$ cat config.mk
export PLATFORM = ihp-sg13g2
export DESIGN_NAME = ram_arbiter
export DESIGN_NICKNAME = d
export VERILOG_FILES = /design/src/rtl/ram_arbiter.sv
export SDC_FILE = /design/constraint.sdc
export NUM_CORES = 1
export LEC_CHECK = 0
export BUFFER_PORTS_ARGS = -buffer_cell sg13g2_buf_2
export CELL_PAD_IN_SITES_DETAIL_PLACEMENT = 1
export CELL_PAD_IN_SITES_GLOBAL_PLACEMENT = 1
export CORE_UTILIZATION = 28
export DETAILED_ROUTE_END_ITERATION = 10
export GPL_ROUTABILITY_DRIVEN = 0
export PLACE_DENSITY = 0.83
export SYNTH_ARGS = -nofsm -noshare
export SYNTH_HDL_FRONTEND = slang
export SYNTH_SLANG_ARGS = --single-unit
export TNS_END_PERCENT = 30
$ cat constraint.sdc
create_clock -name clk -period 1.1 [get_ports clk]
set_input_delay 0.11 -clock clk [delete_from_list [all_inputs] [get_ports clk]]
set_output_delay 0.11 -clock clk [all_outputs]
set_load 0.05 [all_outputs]
$ cat src/rtl/ram_arbiter.sv
// Two-master arbiter for the shared SoC data RAM: round-robin with an M1 burst lock,
// a lock-length limit that bounds M0 starvation, and tagged one-cycle read return.
module ram_arbiter #(
   parameter int ADDR_W   = 32,
   parameter int DATA_W   = 32,
   parameter int MAX_LOCK = 16
) (
   input  logic                  clk,
   input  logic                  rst_n,
   input  logic                  m0_req_i,
   input  logic [ADDR_W-1:0]     m0_addr_i,
   input  logic [DATA_W/8-1:0]   m0_we_i,
   input  logic [DATA_W-1:0]     m0_wdata_i,
   output logic                  m0_gnt_o,
   output logic                  m0_rvalid_o,
   output logic [DATA_W-1:0]     m0_rdata_o,
   input  logic                  m1_req_i,
   input  logic [ADDR_W-1:0]     m1_addr_i,
   input  logic [DATA_W/8-1:0]   m1_we_i,
   input  logic [DATA_W-1:0]     m1_wdata_i,
   input  logic                  m1_lock_i,
   output logic                  m1_gnt_o,
   output logic                  m1_rvalid_o,
   output logic [DATA_W-1:0]     m1_rdata_o,
   output logic [DATA_W/8-1:0]   ram_wr_en_o,
   output logic [ADDR_W-1:0]     ram_wr_addr_o,
   output logic [DATA_W-1:0]     ram_wr_data_o,
   output logic                  ram_rd_en_o,
   output logic [ADDR_W-1:0]     ram_rd_addr_o,
   input  logic [DATA_W-1:0]     ram_rd_data_i
);

   localparam int BE_W  = DATA_W / 8;
   localparam int CNT_W = $clog2(MAX_LOCK + 1);
   localparam logic [CNT_W-1:0] LOCK_MAX = CNT_W'(MAX_LOCK);

   logic              last_r;
   logic              lock_r;
   logic [CNT_W-1:0]  lock_cnt_r;
   logic              rd_pend_r;
   logic              rd_owner_r;

   logic              gnt0_s;
   logic              gnt1_s;
   logic              forced_s;
   logic              last_nxt_s;
   logic              lock_nxt_s;
   logic [CNT_W-1:0]  cnt_nxt_s;
   logic              pend_nxt_s;
   logic              owner_nxt_s;
   logic [BE_W-1:0]   win_we_s;
   logic [ADDR_W-1:0] win_addr_s;
   logic [DATA_W-1:0] win_wdata_s;

   // State register: arbitration history, lock tracking and the outstanding read tag
   always_ff @(posedge clk or negedge rst_n) begin
      if (!rst_n) begin
         last_r     <= 1'b1;
         lock_r     <= 1'b0;
         lock_cnt_r <= '0;
         rd_pend_r  <= 1'b0;
         rd_owner_r <= 1'b0;
      end else begin
         last_r     <= last_nxt_s;
         lock_r     <= lock_nxt_s;
         lock_cnt_r <= cnt_nxt_s;
         rd_pend_r  <= pend_nxt_s;
         rd_owner_r <= owner_nxt_s;
      end
   end

   // Grant decision; nothing is honoured while reset is held
   always_comb begin
      gnt0_s   = 1'b0;
      gnt1_s   = 1'b0;
      forced_s = 1'b0;
      if (rst_n) begin
         case ({m0_req_i, m1_req_i})
            2'b10: gnt0_s = 1'b1;
            2'b01: gnt1_s = 1'b1;
            2'b11: begin
               if (lock_r) begin
                  if (lock_cnt_r == LOCK_MAX) begin
                     gnt0_s   = 1'b1;
                     forced_s = 1'b1;
                  end else begin
                     gnt1_s = 1'b1;
                  end
               end else if (last_r) begin
                  gnt0_s = 1'b1;
               end else begin
                  gnt1_s = 1'b1;
               end
            end
            default: begin
               gnt0_s = 1'b0;
               gnt1_s = 1'b0;
            end
         endcase
      end else begin
         gnt0_s = 1'b0;
         gnt1_s = 1'b0;
      end
   end

   // Next-state: round-robin pointer, lock set/clear, starvation counter, read tag
   always_comb begin
      last_nxt_s  = last_r;
      lock_nxt_s  = lock_r;
      cnt_nxt_s   = lock_cnt_r;
      owner_nxt_s = rd_owner_r;
      if (gnt1_s) begin
         last_nxt_s = 1'b1;
      end else if (gnt0_s) begin
         last_nxt_s = 1'b0;
      end else begin
         last_nxt_s = last_r;
      end
      if (gnt1_s) begin
         lock_nxt_s = m1_lock_i;
      end else if (!m1_req_i || forced_s) begin
         lock_nxt_s = 1'b0;
      end else begin
         lock_nxt_s = lock_r;
      end
      // Only cycles where M0 actually waits on a held lock count toward the limit
      if (!lock_nxt_s) begin
         cnt_nxt_s = '0;
      end else if (lock_r && m0_req_i && !gnt0_s && (lock_cnt_r != LOCK_MAX)) begin
         cnt_nxt_s = lock_cnt_r + CNT_W'(1);
      end else begin
         cnt_nxt_s = lock_cnt_r;
      end
      pend_nxt_s = (gnt0_s && (m0_we_i == '0)) || (gnt1_s && (m1_we_i == '0));
      if (gnt1_s) begin
         owner_nxt_s = 1'b1;
      end else if (gnt0_s) begin
         owner_nxt_s = 1'b0;
      end else begin
         owner_nxt_s = rd_owner_r;
      end
   end

   // Outputs: grants, winner-driven RAM port, and read data steered to its owner
   always_comb begin
      m0_gnt_o      = gnt0_s;
      m1_gnt_o      = gnt1_s;
      win_we_s      = gnt1_s ? m1_we_i    : m0_we_i;
      win_addr_s    = gnt1_s ? m1_addr_i  : m0_addr_i;
      win_wdata_s   = gnt1_s ? m1_wdata_i : m0_wdata_i;
      ram_wr_en_o   = '0;
      ram_wr_addr_o = '0;
      ram_wr_data_o = '0;
      ram_rd_en_o   = 1'b0;
      ram_rd_addr_o = '0;
      if (gnt0_s || gnt1_s) begin
         if (win_we_s != '0) begin
            ram_wr_en_o   = win_we_s;
            ram_wr_addr_o = win_addr_s;
            ram_wr_data_o = win_wdata_s;
         end else begin
            ram_rd_en_o   = 1'b1;
            ram_rd_addr_o = win_addr_s;
         end
      end else begin
         ram_rd_en_o = 1'b0;
      end
      m0_rvalid_o = rd_pend_r && !rd_owner_r;
      m1_rvalid_o = rd_pend_r && rd_owner_r;
      m0_rdata_o  = m0_rvalid_o ? ram_rd_data_i : '0;
      m1_rdata_o  = m1_rvalid_o ? ram_rd_data_i : '0;
   end

endmodule

# [Yosys cells after proc, flatten, opt, wreduce, memory -nomap -nowiden]
# Cells that the tools add are included.
[word_totals] ff_bits=9 out_inout_bits=169 in_bits=173
[op_classes] n_addsub=1 eq_ne=6 muxes=34 n_reduce_logical=17
[op_table] operator="$mux 32" count=10
[op_table] operator="$mux 1" count=17
[op_table] operator="$mux 4" count=3
[op_table] operator="$mux 5" count=2
[op_table] operator="$logic_not 4->1" count=2
[op_table] operator="$logic_and 1x1->1" count=7
[op_table] operator="$add 5x1->5 const B" count=1
[op_table] operator="$eq 5x5->1 const B" count=1
[op_table] operator="$ne 5x5->1 const B" count=1
[op_table] operator="$eq 2x2->1 const B" count=2
[op_table] operator="$pmux 1 s2" count=2
[op_table] operator="$reduce_bool 4->1" count=1
[op_table] operator="$logic_not 1->1" count=3
[op_table] operator="$logic_or 1x1->1" count=3
[op_table] operator="$eq 2x1->1 const B" count=1
[op_table] operator="$ne 2x1->1 const B" count=1
[op_table] operator="$reduce_bool 2->1" count=1

# [Depth between registers and ports, before layout]
# Gate-level depths: netlist (run 1).
[logic_depth] word_depth=10 mapped_depth=9 mapped_depth_nobuf=5

# [Worst setup path before layout (run 1)]
# OpenSTA, ideal clock, no wires.
[synth_path] path_type="register to output" from="reg lock_cnt_r[1]" to="out ram_wr_addr_o[13]" setup_slack_ns=-0.345 path_stages_with_launch=7 t_required_ns=0.990 t_arrival_ns=1.335 cell_sequence="dfrbpq_1 > nand2b_2 > nor4_2 > buf_8 > buf_2 > o21ai_1 > a221oi_1"
[synth_between] elab_chain_len=9
[synth_rtl] element="from (decl)" line_no="39" rtl="logic [CNT_W-1:0] lock_cnt_r;"
[synth_rtl] element="from (signal assigned)" line_no="66" rtl="lock_cnt_r <= cnt_nxt_s;"
[synth_rtl] element="$eq 5x5->1 (*)" line_no="83" rtl="if (lock_cnt_r == LOCK_MAX) begin"
[synth_rtl] element="$mux 1" line_no="83"
[synth_rtl] element="$mux 1" line_no="82" rtl="if (lock_r) begin"
[synth_rtl] element="$pmux 1 s2" line_no="78" rtl="case ({m0_req_i, m1_req_i})"
[synth_rtl] element="$mux 1" line_no="77" rtl="if (rst_n) begin"
[synth_rtl] element="$mux 4" line_no="148" rtl="win_we_s = gnt1_s ? m1_we_i : m0_we_i;"
[synth_rtl] element="$reduce_bool 4->1" line_no="157" rtl="if (win_we_s != '0) begin"
[synth_rtl] element="$mux 32" line_no="157"
[synth_rtl] element="$mux 32 (*)" line_no="156" rtl="if (gnt0_s || gnt1_s) begin"
[synth_rtl] element="to (decl)" line_no="26" rtl="output logic [ADDR_W-1:0] ram_wr_addr_o,"
# Every way passes the cells marked *; elsewhere a longest branch is shown, timed or not.

# [Final worst setup path (run 1)]
[layout_path] from="reg lock_cnt_r[2]" to="out ram_wr_addr_o[15]"
# Same word-level chain as after synthesis.

==> results.json, run 1 <==
{
  "cp_data_arrival_time_ns": 1.56,
  "wl_per_cell_um": 40.7,
  "placedCellCount": 977,
  "cts_made_buffers": 3,
  "wl_metal4_mm": 4.15,
  "grt-ovfl-total": 0,
  "cts_tree": "built",
  "viasPerCell": 6.74,
  "area_growth_pct": 99.9,
  "max_slew_margin": 0.880,
  "cts_root_buffer": "buf_8",
  "power_uw": 2430,
  "hpwlAfterDp_mm": 29.0,
  "yosys_warnings": 1,
  "layout.cells.non_filler": 1023,
  "cp.required_ns": 0.99,
  "drv_cap": 0,
  "hp-class": "input port to register",
  "drive_gt1_frac": 0.471,
  "clkLatencyLatePin_ns": 0.13,
  "fin_crit_ns": 1.67,
  "fp-row-count": 38,
  "timing.final.hold_violations": 0,
  "synth_area_um2": 6190,
  "antenna_cells": 0,
  "grt_first_pass_wirelength_mm": 53.3,
  "outcome": "finished with violations",
  "metal3WireLength_mm": 17.6,
  "synth_nets": 691,
  "leakagePower_uw": 0.584,
  "clk_path_buf_depth": 2,
  "ir_drop_mv": 8.04,
  "io_pins": 342,
  "vias": 6891,
  "drtIter0Drc": 697,
  "skew_ns": 0.000520,
  "grt_pass1_vias": 6382,
  "die-area_um2": 33700,
  "layout_commonest_cell": "buf_2",
  "cts_sinks": 9,
  "start_util": 0.290,
  "min_period_over_period": 1.52,
  "startpoint_type": "register",
  "post-route-drc-count": 0,
  "finalWorstSetupSlack_ns": -0.574,
  "tightest_slew_ns": 0.300,
  "rsz0062_at_grt": "true",
  "cp-end-kind": "output pin",
  "grt_max_degree": 9,
  "p_per_area_nw_per_um2": 196,
  "cp_max_fo": 8,
  "violations": "negative setup slack",
  "syn_inst": 518,
  "drt-total-wl_mm": 41.7,
  "track_usage": 0.141,
  "hp-start": "m1_lock_i",
  "syn_area_per_cell_um2": 11.9,
  "drtAntennaViolNets": 0,
  "wl_metal2_mm": 19.8,
  "final_cell_mix": "buf_2 (269), buf_1 (132), buf_4 (102), buf_8 (76)",
  "synthDistinctLibCells": 30,
  "cts_max_level": 1,
  "yosysSeqAreaShare": 0.0713,
  "num-nets-final": 1197,
  "synth-seq-cells": 9,
  "hold_buffers": 0,
  "crit_type": "register to output pin",
  "core_um2": 21300,
  "taps": 0,
  "finalSetupViolations": 113,
  "report.final.slew_viol_count": 0,
  "startpoint": "lock_cnt_r[2]$_DFFE_PN0P_",
  "dr.pass1.iters": 5,
  "die_y_um": 184,
  "portBuffers": 341,
  "fmax_mhz": 597,
  "drv_fanout": 0,
  "die_w_um": 184,
  "path_clk_slew_ns": 0.03,
  "reg2reg_from": "lock_cnt_r[3]$_DFFE_PN0P_",
  "antenna_found_initial": 0
}
==> synthesized netlist by cell type <==
master | count | area share
and3_1 | 65 | 0.13
xor2_1 | 4 | 0.0094
nand2b_2 | 1 | 0.0023
buf_8 | 11 | 0.042
o21ai_1 | 73 | 0.11
dfrbpq_1 | 9 | 0.071
and3_2 | 2 | 0.0041
nor2_1 | 2 | 0.0023
nor4_2 | 2 | 0.0070
nor3_2 | 1 | 0.0026
nor2b_1 | 2 | 0.0029
nand2_1 | 3 | 0.0035
nand2_2 | 2 | 0.0035
a21oi_1 | 9 | 0.013
buf_1 | 43 | 0.050
a221oi_1 | 65 | 0.15
nand4_1 | 2 | 0.0035
nand2b_1 | 2 | 0.0029
a21oi_2 | 1 | 0.0023
inv_1 | 5 | 0.0044
buf_2 | 15 | 0.022
a22oi_1 | 32 | 0.056
buf_4 | 15 | 0.035
nor4_1 | 1 | 0.0018
nand3b_1 | 1 | 0.0021
nand3_1 | 73 | 0.11
buf_16 | 7 | 0.051
a21o_1 | 2 | 0.0041
and2_1 | 67 | 0.098
or2_1 | 1 | 0.0015
==> metal layers <==
metal	share of wire	vias up	GRT usage
Metal1	-	2992	-
Metal2	0.48	3400	0.361
Metal3	0.42	493	0.211
Metal4	0.099	6	0.00983
Metal5	0.0012	-	0
==> where the power goes <==
part	switching (µW)	total, µW	internal (µW)
sequential	7.41	468	460
clock	109	313	204
combinational	937	1650	708
==> worst max-delay path, cell delays in order, from the launching register on <==
cell	delay, ns
dfrbpq_2	0.20
buf_1	0.09
nor3_2	0.06
nand3_1	0.05
buf_4	0.12
buf_8	0.10
buf_2	0.13
nand3_1	0.19
a221oi_1	0.28
buf_4	0.21
==> what timing repair did <==
item / 4_1_cts / 5_1_grt
pin swaps: 26 / 53
endpoints found under the hold margin: 0 / 0
endpoints found under the setup margin: 132 / 149
gates resized for setup: 155 / 67
setup buffers: 30 / 21
==> flip-flops by register name (all words and copies together) (netlist names) <==
signal / count
last_r: 1
lock_r: 1
rd_owner_r: 1
rd_pend_r: 1
lock_cnt_r: 5
==> worst paths after layout <==
kind,to,slack [ns],cells after the start
worst max-delay path,ram_wr_addr_o[15],-0.57,9
worst min-delay path,lock_r$_DFF_PN0_,0.27,3
worst max register to register,lock_cnt_r[0]$_DFFE_PN0P_,-0.33,12
worst min register to register,rd_owner_r$_DFFE_PN0P_,0.35,1
max in group asynchronous,last_r$_DFFE_PN1P_,0.34,5
min in group asynchronous,lock_r$_DFF_PN0_,0.49,3
==> per-stage QoR <==
step                instance area, µm²  setup WS [ns]  hold slack [ns]  setup TNS, ns  utilization
global placement                 10400         -0.213            0.309         -16.94        0.486
CTS                              11700         -0.438            0.250         -35.32        0.550
detailed placement               10400         -0.576            0.317         -25.57        0.487
floorplan                         6270         -0.319            0.207         -25.55            -
finish                           12400         -0.574            0.270         -47.02        0.581
global route                     12400         -0.630            0.290         -56.22        0.581
==> layout make-up <==
type                       count  area [µm²]
clock inverter                 1        5.44
inverter                       5        30.8
clock buffer                   3        70.8
multi-input combinational    413        4490
fill                        1544        8930
sequential                     9         448
timing repair buffer         592        7330
==> cells by family (layout without fill, tap and decap cells) <==
| kind of cell | Yosys count | in the layout | synth area share |
|---|---|---|---|
| XOR/XNOR | 4 | 4 | 0.00938 |
| buffers and inverters | 96 | 601 | 0.205 |
| flip-flops | 9 | 9 | 0.0713 |
| AO/OA/AOI/OAI | 182 | 182 | 0.335 |
| AND/OR/NAND/NOR | 227 | 227 | 0.379 |
(Power assumes the default switching activity.)
==> run 2, diff against run 1 <==
==> constraint.sdc (replaced) <==
create_clock -name clk -period 1.1 [get_ports clk]
set_input_delay 0.11 -clock clk [delete_from_list [all_inputs] [get_ports clk]]
set_output_delay 0.11 -clock clk [all_outputs]
set_load 0.02 [all_outputs]
==> results.json, run 2 (synthesis gave the netlist of run 1 again) <==
{
  "outcome": "finished with violations",
  "violations": "negative setup slack",
  "drt-total-wl_mm": 32.6,
  "finalSetupViolations": 107,
  "die-area_um2": 33700,
  "report.final.slew_viol_count": 0,
  "reg2regPathDepth": 9,
  "antenna_cells": 0,
  "cts_max_level": 1,
  "core_um2": 21300,
  "ir_drop_mv": 9.22,
  "fp-row-count": 38,
  "min_period_over_period": 1.33,
  "grt-ovfl-total": 0,
  "hpwlAfterDp_mm": 27.8,
  "tightest_slew_ns": 0.352,
  "largest_reg_flops": 5,
  "clkLatencyLatePin_ns": 0.13,
  "cp_data_arrival_time_ns": 1.35,
  "grt_pass1_vias": 5949,
  "start_util": 0.290,
  "cp.required_ns": 0.99,
  "wl_per_cell_um": 33.0,
  "antenna_found_initial": 0,
  "area_growth_pct": 79.5,
  "die_y_um": 184,
  "leakagePower_uw": 0.632,
  "hold_buffers": 0,
  "fin_crit_ns": 1.46,
  "cts_made_buffers": 3,
  "grt_first_pass_wirelength_mm": 46.2,
  "finalWorstSetupSlack_ns": -0.362,
  "hold_depth": 3,
  "cts_tree": "built",
  "drv_cap": 0,
  "drv_fanout": 0,
  "top_register": "lock_cnt_r",
  "post-route-drc-count": 0,
  "path_clk_slew_ns": 0.03,
  "portBuffers": 341,
  "taps": 0,
  "skew_ns": 0.00197,
  "timing.final.hold_violations": 0,
  "cp_max_fo": 8,
  "hold_ws_ns": 0.208,
  "drive_gt1_frac": 0.488,
  "clk_path_buf_depth": 2,
  "cts_sinks": 9,
  "p_per_area_nw_per_um2": 179,
  "dr.pass1.iters": 4,
  "post-place-ws_ns": -0.226,
  "drtAntennaViolNets": 0,
  "fmax_mhz": 684,
  "startpoint_type": "register",
  "die_w_um": 184,
  "vias": 5963,
  "io_pins": 342,
  "rsz0062_at_grt": "true",
  "max_slew_margin": 0.860,
  "power_uw": 1980,
  "hp-class": "input port to register",
  "layout_commonest_cell": "buf_2",
  "crit_type": "register to output pin",
  "num-nets-final": 1163,
  "cp-end-kind": "output pin",
  "track_usage": 0.120,
  "drtIter0Drc": 473,
  "viasPerCell": 6.03,
  "final_cell_mix": "buf_2 (382), buf_1 (96), nand3_1 (73), o21ai_1 (73), buf_8 (67)",
  "grt_max_degree": 9,
  "cts_root_buffer": "buf_8"
}
## run 2: cell types whose count changed in the layout (fill, tap and decap cells not counted), moves of 2 or more
cell / delta
inv_4: +2
buf_2: +113
buf_16: -11
buf_4: -91
buf_1: -36
inv_2: -2
buf_8: -9
## run 2: layout make-up
cell class	instances	area, µm²
fillers	1660	10200
repair buffers	558	6060
multi-input cells	413	4490
flip-flops and latches	9	448
clock buffers	3	70.8
inverters	5	38.1
clock inverters	1	5.44
## run 2: per-layer routing
| metal | share of wire | GRT usage | wire length [µm] |
|---|---|---|---|
| Metal2 | 0.48 | 0.289 | 15600 |
| Metal3 | 0.48 | 0.200 | 15700 |
| Metal4 | 0.040 | 0.000930 | 1300 |
| Metal5 | 0.00028 | 0 | 9 |
## run 2: power by group
part | switching [µW] | internal, µW
Combinational | 619 | 593
Clock | 100 | 204
Sequential | 7.61 | 459
Total | 728 | 1260
## run 2: repair_timing
action	in CTS	in global routing
endpoints found under the setup margin	116	145
gates resized for setup	36	20
pin swaps	36	27
setup buffers	11	12
## run 2: through the flow
step | instances | area (µm²) | utilization | TNS, ns
after detailed placement | 962 | 10500 | 0.491 | -14.90
after global routing | 989 | 11100 | 0.521 | -37.82
after CTS | 977 | 10900 | 0.513 | -28.69
final | 989 | 11100 | 0.521 | -29.04
after global placement | 961 | 10500 | 0.491 | -10.46
after floorplan | 518 | 6260 | - | -4.23
## run 2: worst max-delay path, stage by stage (launching register included)
cell	delay (ns)
dfrbpq_2	0.19
or2_1	0.14
nor4_2	0.14
buf_2	0.15
buf_8	0.10
buf_8	0.07
o21ai_1	0.10
a221oi_1	0.18
buf_2	0.15
## run 2: path summary, 6_finish.rpt
kind	from	to	slack [ns]
max in group asynchronous	rst_n	rd_pend_r$_DFF_PN0_	0.35
min in group asynchronous	rst_n	lock_r$_DFF_PN0_	0.59
max reg2reg	lock_cnt_r[3]$_DFFE_PN0P_	lock_cnt_r[3]$_DFFE_PN0P_	-0.03
min reg2reg	last_r$_DFFE_PN1P_	last_r$_DFFE_PN1P_	0.32
max	lock_cnt_r[2]$_DFFE_PN0P_	ram_wr_addr_o[22]	-0.36
min	m1_lock_i	lock_r$_DFF_PN0_	0.21
==> run 3, diff against run 2 <==
--- a/config.mk
+++ b/config.mk
@@ -6,12 +6,15 @@
 export NUM_CORES = 1
 export LEC_CHECK = 0
 export BUFFER_PORTS_ARGS = -buffer_cell sg13g2_buf_2
+export CAP_MARGIN = 40
 export CELL_PAD_IN_SITES_DETAIL_PLACEMENT = 1
 export CELL_PAD_IN_SITES_GLOBAL_PLACEMENT = 1
 export CORE_UTILIZATION = 28
 export DETAILED_ROUTE_END_ITERATION = 10
 export GPL_ROUTABILITY_DRIVEN = 0
 export PLACE_DENSITY = 0.83
+export SETUP_SLACK_MARGIN = 0.4
+export SLEW_MARGIN = 20
 export SYNTH_ARGS = -nofsm -noshare
 export SYNTH_HDL_FRONTEND = slang
 export SYNTH_SLANG_ARGS = --single-unit
==> results.json, run 3 (synthesis gave the netlist of run 1 again) <==
{
  "tightest_slew_ns": 0.373,
  "num-fill-cells": 1542,
  "max_slew_margin": 0.851,
  "drtAntennaViolNets": 0,
  "portBuffers": 341,
  "ir_drop_mv": 3.23,
  "finalSetupTns_ns": -38.77,
  "post-place-ws_ns": -0.226,
  "drv_fanout": 0,
  "antenna_cells": 0,
  "num-nets-final": 1175,
  "regArea_um2": 452,
  "drv_cap": 0,
  "start_util": 0.290,
  "antenna_found_initial": 0,
  "utilization": 0.592,
  "grt_pass1_vias": 6234,
  "clk_path_buf_depth": 2,
  "finalSetupViolations": 111,
  "finalWorstSetupSlack_ns": -0.495,
  "timing.final.hold_violations": 0,
  "die_w_um": 184,
  "cp-end-kind": "output pin",
  "rrSetupSlack_ns": -0.18,
  "final_cell_mix": "buf_2 (319), buf_8 (141), buf_1 (91), nand3_1 (73), o21ai_1 (73)",
  "post-route-drc-count": 0,
  "post_dp_cell_area_um2": 10500,
  "fp-row-count": 38,
  "vias": 6862,
  "cts_made_buffers": 3,
  "skew_ns": 0.00108,
  "dr.pass1.iters": 5,
  "drive_gt1_frac": 0.530,
  "fin_crit_ns": 1.60,
  "min_period_over_period": 1.45,
  "die-area_um2": 33700,
  "drtIter0Drc": 780,
  "taps": 0,
  "final_area_um2": 12600,
  "leakagePower_uw": 0.585,
  "grt_first_pass_wirelength_mm": 51.8,
  "cp_max_fo": 8,
  "grt_max_degree": 9,
  "wl_per_cell_um": 41.3,
  "io_pins": 342,
  "layout_commonest_cell": "buf_2",
  "path_clk_slew_ns": 0.03,
  "report.final.slew_viol_count": 0,
  "track_usage": 0.137,
  "fmax_mhz": 627,
  "multi_input_area_um2": 4550,
  "grt-ovfl-total": 0,
  "area_growth_pct": 104,
  "cp_data_arrival_time_ns": 1.49,
  "drt-total-wl_mm": 41.3,
  "placedCellCount": 962,
  "layout.cells.non_filler": 1001,
  "hpwlAfterDp_mm": 27.8,
  "hp-class": "input port to register",
  "largest_reg_flops": 5,
  "cts_sinks": 9,
  "core_um2": 21300,
  "violations": "negative setup slack",
  "cp.required_ns": 0.99,
  "rsz0062_at_grt": "true",
  "viasPerCell": 6.86,
  "clkLatencyLatePin_ns": 0.13,
  "outcome": "finished with violations",
  "p_per_area_nw_per_um2": 168,
  "crit_type": "register to output pin",
  "cts_root_buffer": "buf_8",
  "cts_tree": "built",
  "cts_max_level": 1,
  "die_y_um": 184,
  "top_register": "lock_cnt_r",
  "startpoint_type": "register"
}
run 3: cell count changes in the layout (fill, tap and decap cells not counted), sizes merged:
cell,delta
buf,+12
run 3: per-stage QoR:
step           hold WS, ns  power (µW)
6_report             0.238        2110
5_1_grt              0.245        2200
4_1_cts              0.211        1990
3_5_place_dp         0.291        1630
3_3_place_gp         0.299        1600
2_1_floorplan        0.207         996
run 3: area by class of cell:
class / count / area share
Multi-Input combinational cell: 413 / 0.361
Sequential cell: 9 / 0.0358
Clock inverter: 1 / 0.000432
Timing Repair Buffer: 570 / 0.595
Clock buffer: 3 / 0.00561
Inverter: 5 / 0.00273
run 3: where the power goes:
group	internal, µW	switching, µW	total (µW)
logic	637	687	1320
clock network	204	115	320
registers	461	9.37	470
total	1300	812	2110
run 3: timing repair:
| action | CTS | global route |
|---|---|---|
| cloned | 0 | 0 |
| hold buffers | 0 | 0 |
| endpoints found under the hold margin | 0 | 0 |
| gates resized for setup | 113 | 87 |
| setup buffers | 11 | 24 |
| endpoints found under the setup margin | 184 | 184 |
| pin swaps | 69 | 82 |
run 3: metal layers:
layer	wire, µm	vias to the layer above	share of wire	track usage
Metal2	19200	3407	0.47	0.339
Metal1	-	2948	-	-
Metal5	76	-	0.0018	0
Metal3	18100	499	0.44	0.213
Metal4	3890	8	0.094	0.00890
run 3: path summary, 6_finish.rpt:
check                                     startpoint                   endpoint  cells after the start
setup / recovery           lock_cnt_r[3]$_DFFE_PN0P_          ram_wr_addr_o[20]                      8
hold / removal                             m1_lock_i           lock_r$_DFF_PN0_                      3
setup reg to reg           lock_cnt_r[3]$_DFFE_PN0P_  lock_cnt_r[3]$_DFFE_PN0P_                      9
max in group asynchronous                      rst_n  lock_cnt_r[3]$_DFFE_PN0P_                      4
min in group asynchronous                      rst_n           lock_r$_DFF_PN0_                      4
hold reg to reg               rd_owner_r$_DFFE_PN0P_     rd_owner_r$_DFFE_PN0P_                      1
run 3: critical path, stage by stage, from the launching register on:
cell      delay, ns
dfrbpq_2       0.19
or2_1          0.15
nor4_2         0.14
buf_2          0.17
buf_8          0.11
buf_1          0.07
o21ai_1        0.11
a221oi_1       0.24
buf_2          0.18
